==> config.mk <==
export PLATFORM = asap7
export DESIGN_NAME = spi_minion_shift_core_flat
export DESIGN_NICKNAME = d
export VERILOG_FILES = /design/src/rtl/spi_minion_shift_core_if.sv /design/src/rtl/spi_minion_shift_core.sv /design/src/flat_wrapper.sv
export SDC_FILE = /design/constraint.sdc
export NUM_CORES = 1
export LEC_CHECK = 0
export BUFFER_PORTS_ARGS = -buffer_cell BUFx2_ASAP7_75t_R
export CORE_MARGIN = 1.5
export CORE_UTILIZATION = 25
export CORNER = TC
export DETAILED_ROUTE_END_ITERATION = 10
export SLEW_MARGIN = 5
export SYNTH_ARGS = -nofsm -noshare
export SYNTH_HDL_FRONTEND = slang
export SYNTH_SLANG_ARGS = --single-unit
==> constraint.sdc <==
# times in ps, capacitances in fF
create_clock -name clk -period 604 [get_ports clk]
set_input_delay 60.4 -clock clk [delete_from_list [all_inputs] [get_ports clk]]
set_output_delay 60.4 -clock clk [all_outputs]
set_load 10 [all_outputs]
==> src/rtl/spi_minion_shift_core_if.sv <==
// Handshake bundle between the SPI minion shift core and the SPI minion adapter.
//   pull_en           core -> adapter  one-cycle request for the next response word
//   pull_msg_val      adapter -> core  response word valid
//   pull_msg_spc      adapter -> core  adapter has space for a write
//   pull_msg_data     adapter -> core  response data (nbits-2 bits)
//   push_en           core -> adapter  one-cycle strobe, a complete frame was captured
//   push_msg_val_wrt  core -> adapter  write flag of the last completed frame
//   push_msg_val_rd   core -> adapter  read flag of the last completed frame
//   push_msg_data     core -> adapter  data of the last completed frame (nbits-2 bits)
// The master modport is the shift-core side, the slave modport is the adapter side.
interface spi_minion_shift_core_if #(
  parameter int nbits = 8
);
  logic             pull_en;
  logic             pull_msg_val;
  logic             pull_msg_spc;
  logic [nbits-3:0] pull_msg_data;
  logic             push_en;
  logic             push_msg_val_wrt;
  logic             push_msg_val_rd;
  logic [nbits-3:0] push_msg_data;

  modport master (
    output pull_en,
    input  pull_msg_val,
    input  pull_msg_spc,
    input  pull_msg_data,
    output push_en,
    output push_msg_val_wrt,
    output push_msg_val_rd,
    output push_msg_data
  );

  modport slave (
    input  pull_en,
    output pull_msg_val,
    output pull_msg_spc,
    output pull_msg_data,
    input  push_en,
    input  push_msg_val_wrt,
    input  push_msg_val_rd,
    input  push_msg_data
  );
endinterface

==> src/rtl/spi_minion_shift_core.sv <==
// SPI minion physical stage (mode 0, MSB first).
// Oversamples cs/sclk/mosi in the clk domain, deserializes every chip-select
// frame of nbits bits into a push transaction, and at the start of each frame
// pulls one response word from the adapter and serializes it onto miso.
// Ports:
//   clk    system clock
//   reset  asynchronous active-low reset
//   cs     SPI chip select, active-low, asynchronous to clk
//   sclk   SPI clock, asynchronous to clk
//   mosi   SPI data in
//   miso   SPI data out, registered, 0 outside a frame
//   bus    pull/push handshake with the adapter (master side)
// Frame layout: bit[nbits-1] write-valid, bit[nbits-2] read-valid, rest data.
module spi_minion_shift_core #(
  parameter int nbits       = 8,
  parameter int sync_stages = 2
) (
  input  logic clk,
  input  logic reset,
  input  logic cs,
  input  logic sclk,
  input  logic mosi,
  output logic miso,
  spi_minion_shift_core_if.master bus
);

  localparam int cnt_w = $clog2(nbits + 1);
  localparam logic [cnt_w-1:0] cnt_max = cnt_w'(nbits);
  localparam logic [cnt_w-1:0] cnt_one = cnt_w'(1);

  typedef enum logic [0:0] {
    ST_IDLE   = 1'b0,
    ST_ACTIVE = 1'b1
  } state_t;

  // Synchronizer chains; bit [sync_stages-1] is the synchronized value.
  logic [sync_stages-1:0] cs_sync_r;
  logic [sync_stages-1:0] sclk_sync_r;
  logic [sync_stages-1:0] mosi_sync_r;
  logic                   cs_hist_r;
  logic                   sclk_hist_r;

  logic cs_s;
  logic sclk_s;
  logic mosi_s;
  logic cs_fall_s;
  logic cs_rise_s;
  logic sclk_rise_s;

  state_t           state_r;
  state_t           state_next_s;
  logic [nbits-1:0] shreg_r;
  logic [nbits-1:0] shreg_next_s;
  logic [cnt_w-1:0] cnt_r;
  logic [cnt_w-1:0] cnt_next_s;
  logic             pull_en_r;
  logic             pull_en_next_s;
  logic             push_en_r;
  logic             push_en_next_s;
  logic             push_wrt_r;
  logic             push_wrt_next_s;
  logic             push_rd_r;
  logic             push_rd_next_s;
  logic [nbits-3:0] push_data_r;
  logic [nbits-3:0] push_data_next_s;
  logic             miso_r;

  // Pin synchronizers plus one history flop for edge detection on cs and sclk.
  always_ff @(posedge clk or negedge reset) begin
    if (!reset) begin
      cs_sync_r   <= {sync_stages{1'b1}};
      sclk_sync_r <= {sync_stages{1'b0}};
      mosi_sync_r <= {sync_stages{1'b0}};
      cs_hist_r   <= 1'b1;
      sclk_hist_r <= 1'b0;
    end else begin
      cs_sync_r   <= {cs_sync_r[sync_stages-2:0], cs};
      sclk_sync_r <= {sclk_sync_r[sync_stages-2:0], sclk};
      mosi_sync_r <= {mosi_sync_r[sync_stages-2:0], mosi};
      cs_hist_r   <= cs_sync_r[sync_stages-1];
      sclk_hist_r <= sclk_sync_r[sync_stages-1];
    end
  end

  assign cs_s        = cs_sync_r[sync_stages-1];
  assign sclk_s      = sclk_sync_r[sync_stages-1];
  assign mosi_s      = mosi_sync_r[sync_stages-1];
  assign cs_fall_s   = cs_hist_r & ~cs_s;
  assign cs_rise_s   = ~cs_hist_r & cs_s;
  // sclk falls need no action: miso simply follows the MSB register.
  assign sclk_rise_s = ~sclk_hist_r & sclk_s;

  // Next-state and next-register logic for the frame state machine.
  always_comb begin
    state_next_s     = state_r;
    shreg_next_s     = shreg_r;
    cnt_next_s       = cnt_r;
    pull_en_next_s   = 1'b0;
    push_en_next_s   = 1'b0;
    push_wrt_next_s  = push_wrt_r;
    push_rd_next_s   = push_rd_r;
    push_data_next_s = push_data_r;
    case (state_r)
      ST_IDLE: begin
        if (cs_fall_s) begin
          pull_en_next_s = 1'b1;
          shreg_next_s   = {bus.pull_msg_val, bus.pull_msg_spc, bus.pull_msg_data};
          cnt_next_s     = {cnt_w{1'b0}};
          state_next_s   = ST_ACTIVE;
        end else begin
          state_next_s = ST_IDLE;
        end
      end
      ST_ACTIVE: begin
        if (cs_rise_s) begin
          // Only a frame with a full bit count is handed over; short frames abort.
          if (cnt_r == cnt_max) begin
            push_en_next_s   = 1'b1;
            push_wrt_next_s  = shreg_r[nbits-1];
            push_rd_next_s   = shreg_r[nbits-2];
            push_data_next_s = shreg_r[nbits-3:0];
          end else begin
            push_en_next_s = 1'b0;
          end
          state_next_s = ST_IDLE;
        end else if (sclk_rise_s) begin
          shreg_next_s = {shreg_r[nbits-2:0], mosi_s};
          if (cnt_r != cnt_max) begin
            cnt_next_s = cnt_r + cnt_one;
          end else begin
            cnt_next_s = cnt_r;
          end
        end else begin
          state_next_s = ST_ACTIVE;
        end
      end
      default: begin
        state_next_s = ST_IDLE;
      end
    endcase
  end

  // State and datapath registers; miso is the registered MSB, gated by ACTIVE.
  always_ff @(posedge clk or negedge reset) begin
    if (!reset) begin
      state_r     <= ST_IDLE;
      shreg_r     <= {nbits{1'b0}};
      cnt_r       <= {cnt_w{1'b0}};
      pull_en_r   <= 1'b0;
      push_en_r   <= 1'b0;
      push_wrt_r  <= 1'b0;
      push_rd_r   <= 1'b0;
      push_data_r <= {(nbits-2){1'b0}};
      miso_r      <= 1'b0;
    end else begin
      state_r     <= state_next_s;
      shreg_r     <= shreg_next_s;
      cnt_r       <= cnt_next_s;
      pull_en_r   <= pull_en_next_s;
      push_en_r   <= push_en_next_s;
      push_wrt_r  <= push_wrt_next_s;
      push_rd_r   <= push_rd_next_s;
      push_data_r <= push_data_next_s;
      miso_r      <= (state_r == ST_ACTIVE) ? shreg_r[nbits-1] : 1'b0;
    end
  end

  assign miso                 = miso_r;
  assign bus.pull_en          = pull_en_r;
  assign bus.push_en          = push_en_r;
  assign bus.push_msg_val_wrt = push_wrt_r;
  assign bus.push_msg_val_rd  = push_rd_r;
  assign bus.push_msg_data    = push_data_r;

endmodule
==> src/flat_wrapper.sv <==
// flat-port wrapper written by rule: the top's interface ports become plain ports
module spi_minion_shift_core_flat 
#(
  parameter int nbits       = 8,
  parameter int sync_stages = 2
)
  (clk, reset, cs, sclk, mosi, miso, bus_pull_en, bus_pull_msg_val, bus_pull_msg_spc, bus_pull_msg_data, bus_push_en, bus_push_msg_val_wrt, bus_push_msg_val_rd, bus_push_msg_data);
  spi_minion_shift_core_if #(.nbits(nbits)) bus_i ();
  input  logic clk;
  input  logic reset;
  input  logic cs;
  input  logic sclk;
  input  logic mosi;
  output logic miso;
  output wire logic [$bits(bus_i.pull_en)-1:0] bus_pull_en;
  input wire logic [$bits(bus_i.pull_msg_val)-1:0] bus_pull_msg_val;
  input wire logic [$bits(bus_i.pull_msg_spc)-1:0] bus_pull_msg_spc;
  input wire logic [$bits(bus_i.pull_msg_data)-1:0] bus_pull_msg_data;
  output wire logic [$bits(bus_i.push_en)-1:0] bus_push_en;
  output wire logic [$bits(bus_i.push_msg_val_wrt)-1:0] bus_push_msg_val_wrt;
  output wire logic [$bits(bus_i.push_msg_val_rd)-1:0] bus_push_msg_val_rd;
  output wire logic [$bits(bus_i.push_msg_data)-1:0] bus_push_msg_data;
  assign bus_pull_en = bus_i.pull_en;
  assign bus_i.pull_msg_val = bus_pull_msg_val;
  assign bus_i.pull_msg_spc = bus_pull_msg_spc;
  assign bus_i.pull_msg_data = bus_pull_msg_data;
  assign bus_push_en = bus_i.push_en;
  assign bus_push_msg_val_wrt = bus_i.push_msg_val_wrt;
  assign bus_push_msg_val_rd = bus_i.push_msg_val_rd;
  assign bus_push_msg_data = bus_i.push_msg_data;
  spi_minion_shift_core #(.nbits(nbits), .sync_stages(sync_stages)) u_core (.clk(clk), .reset(reset), .cs(cs), .sclk(sclk), .mosi(mosi), .miso(miso), .bus(bus_i));
endmodule
======== Word level (Yosys, flattened, before mapping) ========
Index checks and enable logic that the tools add are counted.
W data, S select, Z words.
storage, ports and cells
  register bits ........................... 32
  output and inout bits ................... 11
  input port bits ......................... 13
cells by class
  $add $sub $neg .......................... 1
  eq/ne operators ......................... 6
  bitwise logic cells ..................... 7
  reduce and logical (&&, ||, !) cells .... 3
  multiplexer cells ....................... 17
operator list
  kind                   count
  $mux W8                3
  $mux W4                4
  $pmux W8 S2            1
  $pmux W4 S2            1
  $mux W1                7
  $reduce_and A3 Y1      2
  $add A4 B1 Y4 const B  1
  $eq A4 B4 Y1 const B   1
  $ne A2 B1 Y1 const B   2
  $ne A2 B2 Y1 const B   2
  $ne A4 B4 Y1 const B   1
  $not A1 Y1             4
  $reduce_and A4 Y1      1
  $and A1 B1 Y1          3
  $pmux W1 S2            1

======== Longest topological paths before layout ========
Gate-level depths: netlist of the first run.
  depth in word-level cells ............... 5
  depth in mapped cells ................... 7

======== Least setup slack after synthesis of the first run ========
Ideal clock, no wire load.
  kind .................................... reg-to-reg
  from .................................... reg u_core.state_r
  to ...................................... reg u_core.push_data_r[0] (netlist: u_core.bus.push_msg_data[0])
  data required time ...................... 577.0 ps
  arrival time ............................ 201.5 ps
  path slack .............................. 375.5 ps
  cell stages (with the launch flop) ...... 6
  buffers on the path ..................... 2
  path through ............................ DFFASRHQNx1 -> BUFx12f -> OR5x1 -> BUFx6f -> OA21x2 -> AOI21x1
between the ends
  cells in the longest elaborated chain, start to end .. 1
ends and longest elaborated chain
  what                                line                          text
  from (decl)                         spi_minion_shift_core.sv:50   state_t state_r;
  from (signal assigned)              spi_minion_shift_core.sv:156  state_r <= state_next_s;
  $reduce_and A3 Y1 (no source line)  n/a
  to (signal assigned)                spi_minion_shift_core.sv:153  push_data_r <= {(nbits-2){1'b0}};
  to (signal assigned)                spi_minion_shift_core.sv:163  push_data_r <= push_data_next_s;
  to (decl)                           spi_minion_shift_core.sv:64   logic [nbits-3:0] push_data_r;
No other way between the ends.
A chain may end at the register's enable or synchronous reset.

======== Worst setup path after layout of the first run ========
  from .................................... reg u_core.state_r
  to ...................................... reg u_core.push_data_r[3] (netlist: u_core.bus.push_msg_data[3])
Same word-level chain as after synthesis.

==> results of run 1 <==
==> layout make-up <==
| class | instances | share of cell area [%] |
|---|---|---|
| Tap cell | 68 | 7.38 |
| Tie cell | 32 | 5.21 |
| Sequential cell | 32 | 45.2 |
| Multi-Input combinational cell | 73 | 29.1 |
| Clock buffer | 7 | 2.39 |
| Timing Repair Buffer | 23 | 6.24 |
| Inverter | 23 | 4.51 |
==> metrics by stage <==
stage	area, um^2	worst slack [ps]	std cells	utilization [%]
2_1_floorplan	23.3	375	165	-
3_3_place_gp	26.2	264	251	30.6
3_5_place_dp	26.2	263	251	30.6
4_1_cts	26.9	262	258	31.3
5_1_grt	26.9	248	258	31.3
6_report	26.9	263	258	31.3
==> cells by family (layout without fill, tap and decap cells) <==
family | count (synthesis) | after routing
AOI/OAI and AO/OA | 49 | 49
DFF | 32 | 32
buffers and inverters | 28 | 53
and+or+nand+nor | 23 | 23
adders and majority gates | 1 | 1
other | 1 | 32
==> cells in the final DEF (no fill, tap or decap), types with 2 or more instances in the layout <==
master        n
AO21x1        4
OA211x2       9
AND4x1        3
AND3x1        2
AOI21x1      16
INVx1        20
BUFx2        29
NOR2x1        4
NAND2x1       9
OA21x2       16
DFFASRHQNx1  32
TIEHIx1      32
==> power by group through the flow <==
stage | logic [mW] | registers (mW) | clock network [mW]
after detailed placement | 0.0457 | 0.0770 | 0
after global placement | 0.0454 | 0.0769 | 0
after CTS | 0.0458 | 0.0754 | 0.0373
final | 0.0455 | 0.0754 | 0.0369
after floorplan | 0.0415 | 0.0732 | 0
after global routing | 0.0479 | 0.0763 | 0.0395
==> routing by layer <==
metal	part of all wire (%)	GRT usage, %	vias to the layer above
M7	0	0	-
M6	0	0	0
M5	3.7	1.54	0
M4	8.0	1.55	15
M3	42	5.03	56
M2	46	8.04	801
M1	-	-	527
==> worst max-delay path, stage by stage (launching register included) <==
cell and delay, ps:
DFFASRHQNx1 166, OR5x1 90, NOR2x2 42, AOI21x1 19
==> state kept, by name, indices dropped and copies added, names as in the netlist, 2 cells and up <==
name / cells
u_core.bus.push_msg_data: 6
u_core.cnt_r: 4
u_core.cs_sync_r: 2
u_core.mosi_sync_r: 2
u_core.sclk_sync_r: 2
u_core.shreg_r: 8
==> path summary, 6_finish.rpt <==
kind / start / end / slack [ps]
max in group asynchronous: reset / u_core.cs_hist_r / 503
worst min register to register: u_core.cs_sync_r[0] / u_core.cs_sync_r[1] / 45
min in group asynchronous: reset / u_core.mosi_sync_r[0] / 30
worst min-delay path: cs / u_core.cs_sync_r[0] / 6
worst max register to register: u_core.state_r / u_core.bus.push_msg_data[3] / 263
worst max-delay path: u_core.state_r / u_core.bus.push_msg_data[3] / 263
==> results.md, run 1 <==
- Fill cell count: 409
- Hold Crit Class: in -> reg
- Clk Latency, worst-skew pair: 50 ps
- Top FF cell, synth: DFFASRHQNx1
- Pin count of the biggest net entering global routing: 33
- Synth Register Bits: 32
- Sequential standard cell area: 12.1 um^2
- Pleak: 16.5 nW
- Largest fanout on the critical path: 28
- Total CTS buffers: 5
- DRC viols: 0
- Area grow syn2layout: 22.6%
- Final hold vios: 0
- CTS Root Cell: BUFx2
- DR WL M3: 158 um
- Pwr Density: 5880 mW/mm^2
- Core Box Area: 85.8 um^2
- Setup_tns: 0 ps
- Hold slack: 6.45 ps
- CTS resizes: 0
- CTS tree: built
- Post-synthesis adder-cell area fraction: 0.599%
- CTS clk-pin slew, worst paths: 29 ps
- Final Max Tran Viols: 0
- Starting Density: 25.5%
- Final RePlAce weighted congestion: 0.519
- Post-CTS setup buffers: 0
- Share of layout cells above drive strength 1: 34.2%
- I/O pins: 24
- Total Wirelength: 376 um
- GRT Total Usage: 3.24%
- Leading area contributor after synthesis: DFFASRHQNx1
- Largest family of logic cells by synthesized area: compound AO/OA/AOI/OAI gates
- Distinct cells, synth: 27
- Largest cells by area after synthesis: DFFASRHQNx1 (55%), AOI21x1 (8.5%), OA21x2 (7.5%)
- # setup viols final: 0
- Compound-cell area share of the yosys netlist: 25.1%
- Initial drt markers: 30
- Yosys top cell area share: 55.4%
- Top cells by count, synth: DFFASRHQNx1 (32), INVx1 (20), AOI21x1 (16), OA21x2 (16)
- Post-CTS Hold Fix Bufs: 0
- H-tree lvl count: 2
- M2 Wirelength: 173 um
- Clock share of power: 23.4%
- CTS Buffer Depth: 2
- Mapped Cells: 134
- Chip Width: 12.4 um
- Nature of the critical path startpoint: register
- Fmax: 2930 MHz
- Gr ovfl total: 0
- Peak VDD IR: 1540 uV
- Vias in the first global route: 1262
- Syn_area_per_cell: 0.163 um^2
- P_int: 0.100 mW
- Async SR Flop Fraction: 100%
- Comb pwr share: 28.8%
- Global-route wire length before repair: 617 um
- Required @ worst endpoint: 636 ps
- Endpoint class of the critical path: register
- Pre-antenna DRT Iters: 2
- Slew HR: 23.3%
- Synthesized area: 21.9 um^2
- Status: complete, no violations
- Switching Share: 36.6%
- Drt wl/cell: 1.46 um
- # nets final: 203
- Hold Crit Depth: 1
- Count leader, synth: DFFASRHQNx1
- Setup Skew: 5.03 ps
- Die height: 12.4 um
- Via count: 1399
- P_sw: 0.0578 mW
- Routed wl M4: 30 um
- Post-synthesis sequential area ratio: 55.4%
- Worst-Margin Slew: 246 ps
- Crit path arrival time: 373 ps
- Min Tclk post-route: 341 ps
- Fraction of power consumed by sequential logic: 47.8%
- Buffers on Ports: 23
- XOR/XNOR share of the synthesized area: 0%
- Total clock sinks: 32
- Simple-Gate Fraction of Synth Area: 9.99%
- RSZ-0062 raised after global routing: false
- DP Wirelength: 284 um
- Ant. Diodes: 0
- Number of max-cap violations: 0
- Reg2Reg Depth: 3
- Tot Pwr: 0.158 mW
- Ys Warns: 1
- Vias per cell: 5.42
- CP Class: reg -> reg
- Die area: 153 um^2
- Routed Antenna Nets: 0
- Cell Rows: 34
- Period utilization: 56.4%
- Area of the multi-input gates: 7.81 um^2
No activity file was read; power rests on OpenSTA's default activity.
==> run 2, diff against run 1 <==
--- a/config.mk
+++ b/config.mk
@@ -5,6 +5,7 @@
 export SDC_FILE = /design/constraint.sdc
 export NUM_CORES = 1
 export LEC_CHECK = 0
+export ABC_AREA = 1
 export BUFFER_PORTS_ARGS = -buffer_cell BUFx2_ASAP7_75t_R
 export CORE_MARGIN = 1.5
 export CORE_UTILIZATION = 25
==> constraint.sdc (replaced) <==
# times in ps, capacitances in fF
create_clock -name clk -period 350 [get_ports clk]
set_input_delay 35 -clock clk [delete_from_list [all_inputs] [get_ports clk]]
set_output_delay 35 -clock clk [all_outputs]
set_load 10 [all_outputs]
==> results.md, run 2 <==
- Status: complete, no violations
- Pin count of the biggest net entering global routing: 33 (unchanged)
- Most frequent cells in the layout: BUFx2 (34), DFFASRHQNx1 (32), TIEHIx1 (32)
- H-tree lvl count: 2 (unchanged)
- Reg2Reg Depth: 5 (+2)
- Post-synthesis adder-cell area fraction: 0% (-0.60 points)
- Worst-path cell chain: BUFx6f, NOR2x2, NAND3x2, NAND2x1, OAI21x1
- Synthesized area: 23.9 um^2 (+9.1%)
- XOR/XNOR share of the synthesized area: 0% (unchanged)
- Fmax: 3370 MHz (+15%)
- Pleak: 17.0 nW (+3.0%)
- Crit path arrival time: 329 ps (-44 ps)
- Vias per cell: 4.90 (-9.5%)
- Synth Register Bits: 32 (unchanged)
- Post-CTS setup buffers: 0 (unchanged)
- Chip Width: 12.8 um (+3.4%)
- Total CTS buffers: 5 (unchanged)
- Pwr Density: 15000 mW/mm^2 (+160%)
- # setup viols final: 0 (unchanged)
- Initial drt markers: 33 (+10%)
- Largest register FFs: 8 (unchanged)
- GRT Total Usage: 2.90% (-0.34 points)
- CP Class: reg -> reg
- Top FF cell, synth: DFFASRHQNx1
- Hold Crit Class: in -> async
- Syn_area_per_cell: 0.158 um^2 (-3.2%)
- Yosys top cell area share: 50.8% (-4.6 points)
- Number of max-cap violations: 0 (unchanged)
- Final Max Tran Viols: 0 (unchanged)
- Simple-Gate Fraction of Synth Area: 23.2% (+13 points)
- Final RePlAce weighted congestion: 0.474 (-8.6%)
- Compound-cell area share of the yosys netlist: 16.0% (-9.1 points)
- Setup_tns: 0 ps (unchanged)
- # nets final: 226 (+11%)
- Total clock sinks: 32 (unchanged)
- Top cells by count, synth: DFFASRHQNx1 (32), INVx1 (22), OAI21x1 (21)
- Global-route wire length before repair: 613 um (-0.65%)
- CTS clk-pin slew, worst paths: 30 ps (about the same)
- Setup Skew: 3.77 ps (-1.26 ps)
- Reg2reg start: u_core.state_r
- Total Wirelength: 354 um (-5.9%)
- Peak VDD IR: 3700 uV (+140%)
- Mapped Cells: 151 (+13%)
- Post-synthesis sequential area ratio: 50.8% (-4.6 points)
- Area grow syn2layout: 22.9%
- Ys Warns: 1 (unchanged)
- Cell Rows: 35 (+2.9%)
- Leading area contributor after synthesis: DFFASRHQNx1
- CTS tree: built
- Distinct cells, synth: 20 (-26%)
- Drt wl/cell: 1.25 um (-14%)
- Post-CTS Hold Fix Bufs: 6 (+6)
- Fill cell count: 428 (+4.6%)
- CTS Root Cell: BUFx2
- Die height: 12.8 um (+3.4%)
- Die area: 163 um^2 (+6.9%)
- Largest family of logic cells by synthesized area: simple AND/OR/NAND/NOR gates
- DP Wirelength: 268 um (-5.7%)
- Pre-antenna DRT Iters: 2 (unchanged)
- Async SR Flop Fraction: 100% (unchanged)
- Count leader, synth: DFFASRHQNx1
- Final hold vios: 0 (unchanged)
- Crit-path slowest cell: DFFASRHQNx1
- CTS resizes: 0 (unchanged)
- Largest cells by area after synthesis: DFFASRHQNx1 (51%), OAI21x1 (10%), NAND2x1 (7.3%)
- Core Box Area: 91.9 um^2 (+7.1%)
- Endpoint class of the critical path: register
- Min Tclk post-route: 296 ps (-44.4 ps)
- Nature of the critical path startpoint: register
- Via count: 1393 (-0.43%)
- Pre-CTS WS: 54.8 ps (-208 ps)
- Required @ worst endpoint: 382 ps (-254 ps)
- I/O pins: 24 (unchanged)
- Slew HR: 54.0% (+31 points)
- Commonest non-fill, non-tap cell in the layout: BUFx2
- DRC viols: 0 (unchanged)
- CTS Buffer Depth: 2 (unchanged)
- Worst-Margin Slew: 147 ps (-98.3 ps)
- Largest fanout on the critical path: 20 (-29%)
- Share of layout cells above drive strength 1: 25.2% (-9.0 points)
- Ant. Diodes: 0 (unchanged)
- Period utilization: 84.7% (+28 points)
- Final WS setup: 53.6 ps (-210 ps)
- Gr ovfl total: 0 (unchanged)
- Biggest register: u_core.shreg_r
- RSZ-0062 raised after global routing: false
- Starting Density: 26.0% (+0.48 points)
- Buffers on Ports: 23 (unchanged)
- Routed Antenna Nets: 0 (unchanged)
- Critical Path Start: u_core.state_r
- Max stage delay on crit path: 109 ps (-57 ps)
- Clk Latency, worst-skew pair: 50 ps (about the same)
- Vias in the first global route: 1344 (+6.5%)
[run 2: changes by cell type in the layout (fill, tap and decap cells not counted), moves of 4 or more]
cell,previous run,this run
NOR2x1,4,13
BUFx2,29,34
AOI21x1,16,5
AO21x1,4,9
OAI21x1,1,21
NAND2x2,0,6
OA211x2,9,0
NAND2x1,9,20
OA21x2,16,0
NAND3x1,0,4
[run 2: metrics by stage]
step / instance area (um^2) / util, % / std cells / power, mW / hold WS, ps
floorplan: 25.3 / - / 182 / 0.350 / 8.33
global placement: 28.1 / 30.6 / 270 / 0.373 / 40.4
detailed placement: 28.1 / 30.6 / 270 / 0.374 / 40.5
CTS: 29.4 / 32.0 / 284 / 0.446 / 5.67
global route: 29.4 / 32.0 / 284 / 0.459 / 4.10
finish: 29.4 / 32.0 / 284 / 0.441 / 3.65
[run 2: power by group]
| group | internal [mW] | switching, mW |
|---|---|---|
| Sequential | 0.138 | 0.0358 |
| Combinational | 0.0615 | 0.134 |
| Clock | 0.0347 | 0.0370 |
[run 2: per-layer routing]
metal | up-vias | wire, um | track usage, % | part of all wire [%]
M1 | 552 | - | - | -
M2 | 778 | 147 | 6.57 | 42
M3 | 49 | 159 | 4.88 | 45
M4 | 14 | 29 | 1.55 | 8.2
M5 | 0 | 18 | 1.39 | 5.1
M6 | 0 | 0 | 0 | 0
M7 | - | 0 | 0 | 0
[run 2: final timing paths]
kind | to | slack, ps
worst max-delay path | u_core.bus.push_msg_data[0] | 54
worst min-delay path | u_core.sclk_sync_r[0] | 4
worst max register to register | u_core.bus.push_msg_data[0] | 54
worst min register to register | u_core.mosi_sync_r[1] | 45
max in group asynchronous | u_core.cs_hist_r | 277
min in group clk | u_core.sclk_sync_r[0] | 14
[run 2: kinds of logic after synthesis]
group / count (synthesis)
other: 1
and+or+nand+nor: 50
buffers and inverters: 33
DFF: 32
AOI/OAI and AO/OA: 35
[run 2: layout make-up]
class / instances / area, um^2 / share of cell area [%]
inverters: 26 / 1.24 / 4.22
flip-flops and latches: 32 / 12.1 / 41.3
clock inverters: 1 / 0.0729 / 0.248
clock buffers: 7 / 0.714 / 2.43
repair buffers: 31 / 2.41 / 8.19
multi-input cells: 85 / 9.36 / 31.9
well taps: 70 / 2.04 / 6.95
tie cells: 32 / 1.40 / 4.77
[run 2: worst max-delay path: cells and delay by family, from the launching register on]
kind / cells / cell delay, ps
DFF: 1 / 109
AOI/OAI and AO/OA: 1 / 11
and+or+nand+nor: 3 / 103
buffers and inverters: 1 / 47
==> run 3, diff against run 2 <==
--- a/config.mk
+++ b/config.mk
@@ -5,7 +5,7 @@
 export SDC_FILE = /design/constraint.sdc
 export NUM_CORES = 1
 export LEC_CHECK = 0
-export ABC_AREA = 1
+export ABC_AREA = 0
 export BUFFER_PORTS_ARGS = -buffer_cell BUFx2_ASAP7_75t_R
 export CORE_MARGIN = 1.5
 export CORE_UTILIZATION = 25
==> constraint.sdc (replaced) <==
# times in ps, capacitances in fF
create_clock -name clk -period 270 [get_ports clk]
set_input_delay 27 -clock clk [delete_from_list [all_inputs] [get_ports clk]]
set_output_delay 27 -clock clk [all_outputs]
set_load 10 [all_outputs]
==> results.md, run 3 (synthesized netlist as in run 1, its figures left out) <==
- Status: complete, no violations
- Starting Density: 25.5% (-0.48 points)
- Share of layout cells above drive strength 1: 39.3% (+14 points)
- Pwr Density: 12900 mW/mm^2 (-14%)
- RSZ-0062 raised after global routing: false
- Gr ovfl total: 0 (unchanged)
- Worst path bufs/invs: 0 (-1)
- Crit path max-delay family: flip-flops
- Design area: 28.1 um^2 (-4.4%)
- Pre-antenna DRT Iters: 2 (unchanged)
- Hold Crit Class: in -> reg
- Peak VDD IR: 2330 uV (-37%)
- Drt wl/cell: 1.45 um (+16%)
- Crit-path slowest cell: DFFASRHQNx1
- Required @ worst endpoint: 301 ps (-81 ps)
- GRT Total Usage: 3.34% (+0.44 points)
- CP Class: reg -> reg
- M2 Wirelength: 165 um (+12%)
- Largest fanout on the critical path: 10 (-50%)
- Pleak: 17.8 nW (+4.6%)
- Routed Antenna Nets: 0 (unchanged)
- Pin count of the biggest net entering global routing: 25 (-24%)
- Setup Skew: 4.92 ps (+1.15 ps)
- Total clock sinks: 32 (unchanged)
- Final RePlAce weighted congestion: 0.490 (+3.4%)
- Period utilization: 94.8% (+10 points)
- Via count: 1479 (+6.2%)
- H-tree lvl count: 2 (unchanged)
- Worst-Margin Slew: 84.3 ps (-63.0 ps)
- # nets final: 218 (-3.5%)
- CTS tree: built
- CTS Buffer Depth: 2 (unchanged)
- Biggest register: u_core.shreg_r
- I/O pins: 24 (unchanged)
- Ant. Diodes: 0 (unchanged)
- Core Box Area: 85.8 um^2 (-6.6%)
- Worst-path cell chain: OR5x1, OA21x2, AOI21x1
- Buffers on Ports: 23 (unchanged)
- Most frequent cells in the layout: BUFx2 (40), DFFASRHQNx1 (32), TIEHIx1 (32)
- Setup_tns: 0 ps (unchanged)
- Global-route wire length before repair: 641 um (+4.6%)
- Post-CTS setup buffers: 0 (unchanged)
- Die area: 153 um^2 (-6.4%)
- Routed wl M4: 40 um (+38%)
- Slew HR: 73.7% (+20 points)
- Largest register FFs: 8 (unchanged)
- Cell Rows: 34 (-2.9%)
- Vias in the first global route: 1381 (+2.8%)
- DRC viols: 0 (unchanged)
- Endpoint class of the critical path: register
- Chip Width: 12.4 um (-3.3%)
- DP Wirelength: 289 um (+8.0%)
- Initial drt markers: 10 (-70%)
- # setup viols final: 0 (unchanged)
- Nature of the critical path startpoint: register
- Min Tclk post-route: 256 ps (-40.4 ps)
- Crit path arrival time: 287 ps (-41 ps)
- Area after DPL: 26.6 um^2 (-5.6%)
- CTS Root Cell: BUFx2
- CTS clk-pin slew, worst paths: 34 ps (+4 ps)
- DR WL M3: 177 um (+11%)
- Fmax: 3910 MHz (+16%)
- Total CTS buffers: 5 (unchanged)
- Max stage delay on crit path: 92 ps (-16 ps)
- Number of max-cap violations: 0 (unchanged)
- Vias per cell: 5.40 (+10%)
- Clk Latency, worst-skew pair: 51 ps (about the same)
- Die height: 12.4 um (-3.3%)
- Total Wirelength: 396 um (+12%)
- Tot Pwr: 0.361 mW (-18%)
- Commonest non-fill, non-tap cell in the layout: BUFx2
- Area grow syn2layout: 28.2%
- Final hold vios: 0 (unchanged)
- Final Max Tran Viols: 0 (unchanged)
run 3: cell count changes in the layout (fill, tap and decap cells not counted), moves of 4 or more:
cell     change
NAND2x2      -6
NAND3x1      -4
NAND2x1     -11
BUFx3        +4
OA21x2      +16
AO21x1       -5
NOR2x1       -9
OAI21x1     -20
AOI21x1     +11
BUFx2        +6
OA211x2      +9
run 3: worst paths after layout:
check / start / to / slack, ps / cells after the start
setup / recovery: u_core.state_r / u_core.bus.push_msg_data[4] / 14 / 3
hold / removal: bus_pull_msg_data[5] / u_core.shreg_r[5] / 3 / 4
setup reg to reg: u_core.state_r / u_core.bus.push_msg_data[4] / 14 / 3
hold reg to reg: u_core.sclk_sync_r[0] / u_core.sclk_sync_r[1] / 43 / 1
max in group asynchronous: reset / u_core.bus.push_msg_data[4] / 195 / 5
min in group asynchronous: reset / u_core.cs_sync_r[0] / 15 / 4
run 3: routing by layer:
layer  up-vias  GRT usage [%]  part of all wire (%)
M1         558              -                     -
M2         834           7.71                    42
M3          74           5.77                    45
M4          13           1.53                    10
M5           0           1.52                   3.5
M6           0              0                     0
M7           -              0                     0
run 3: area by class of cell:
cell class | count | area [um^2]
flip-flops and latches | 32 | 12.1
fillers | 427 | 57.7
tie cells | 32 | 1.40
repair buffers | 38 | 2.83
inverters | 23 | 1.21
multi-input cells | 73 | 7.81
clock inverters | 1 | 0.0729
well taps | 68 | 1.98
clock buffers | 7 | 0.642
run 3: power by group:
| group | internal [mW] | switching (mW) | leakage [nW] |
|---|---|---|---|
| logic | 0.0474 | 0.0621 | 11.6 |
| clock network | 0.0394 | 0.0488 | 0.793 |
| registers | 0.141 | 0.0227 | 5.41 |
run 3: stage by stage:
step / hold slack (ps) / worst slack, ps / instances / util, %
floorplan: 0.332 / 41.5 / 165 / -
detailed placement: 32.5 / 14.5 / 255 / 31.0
global placement: 32.4 / 16.8 / 255 / 31.0
global route: 2.09 / 7.45 / 274 / 32.7
CTS: 2.87 / 13.4 / 274 / 32.7
finish: 3.11 / 14.0 / 274 / 32.7
run 3: worst min-delay path, delay by kind of cell:
family / cells / cell delay (ps)
AO/OA/AOI/OAI: 2 / 26
buffers and inverters: 1 / 15
AND/OR/NAND/NOR: 1 / 8
run 3: repair_timing:
action / 4_1_cts / 5_1_grt
hold endpoints to repair: 19 / 0
resized for setup: 0 / 0
hold buffers: 11 / 0
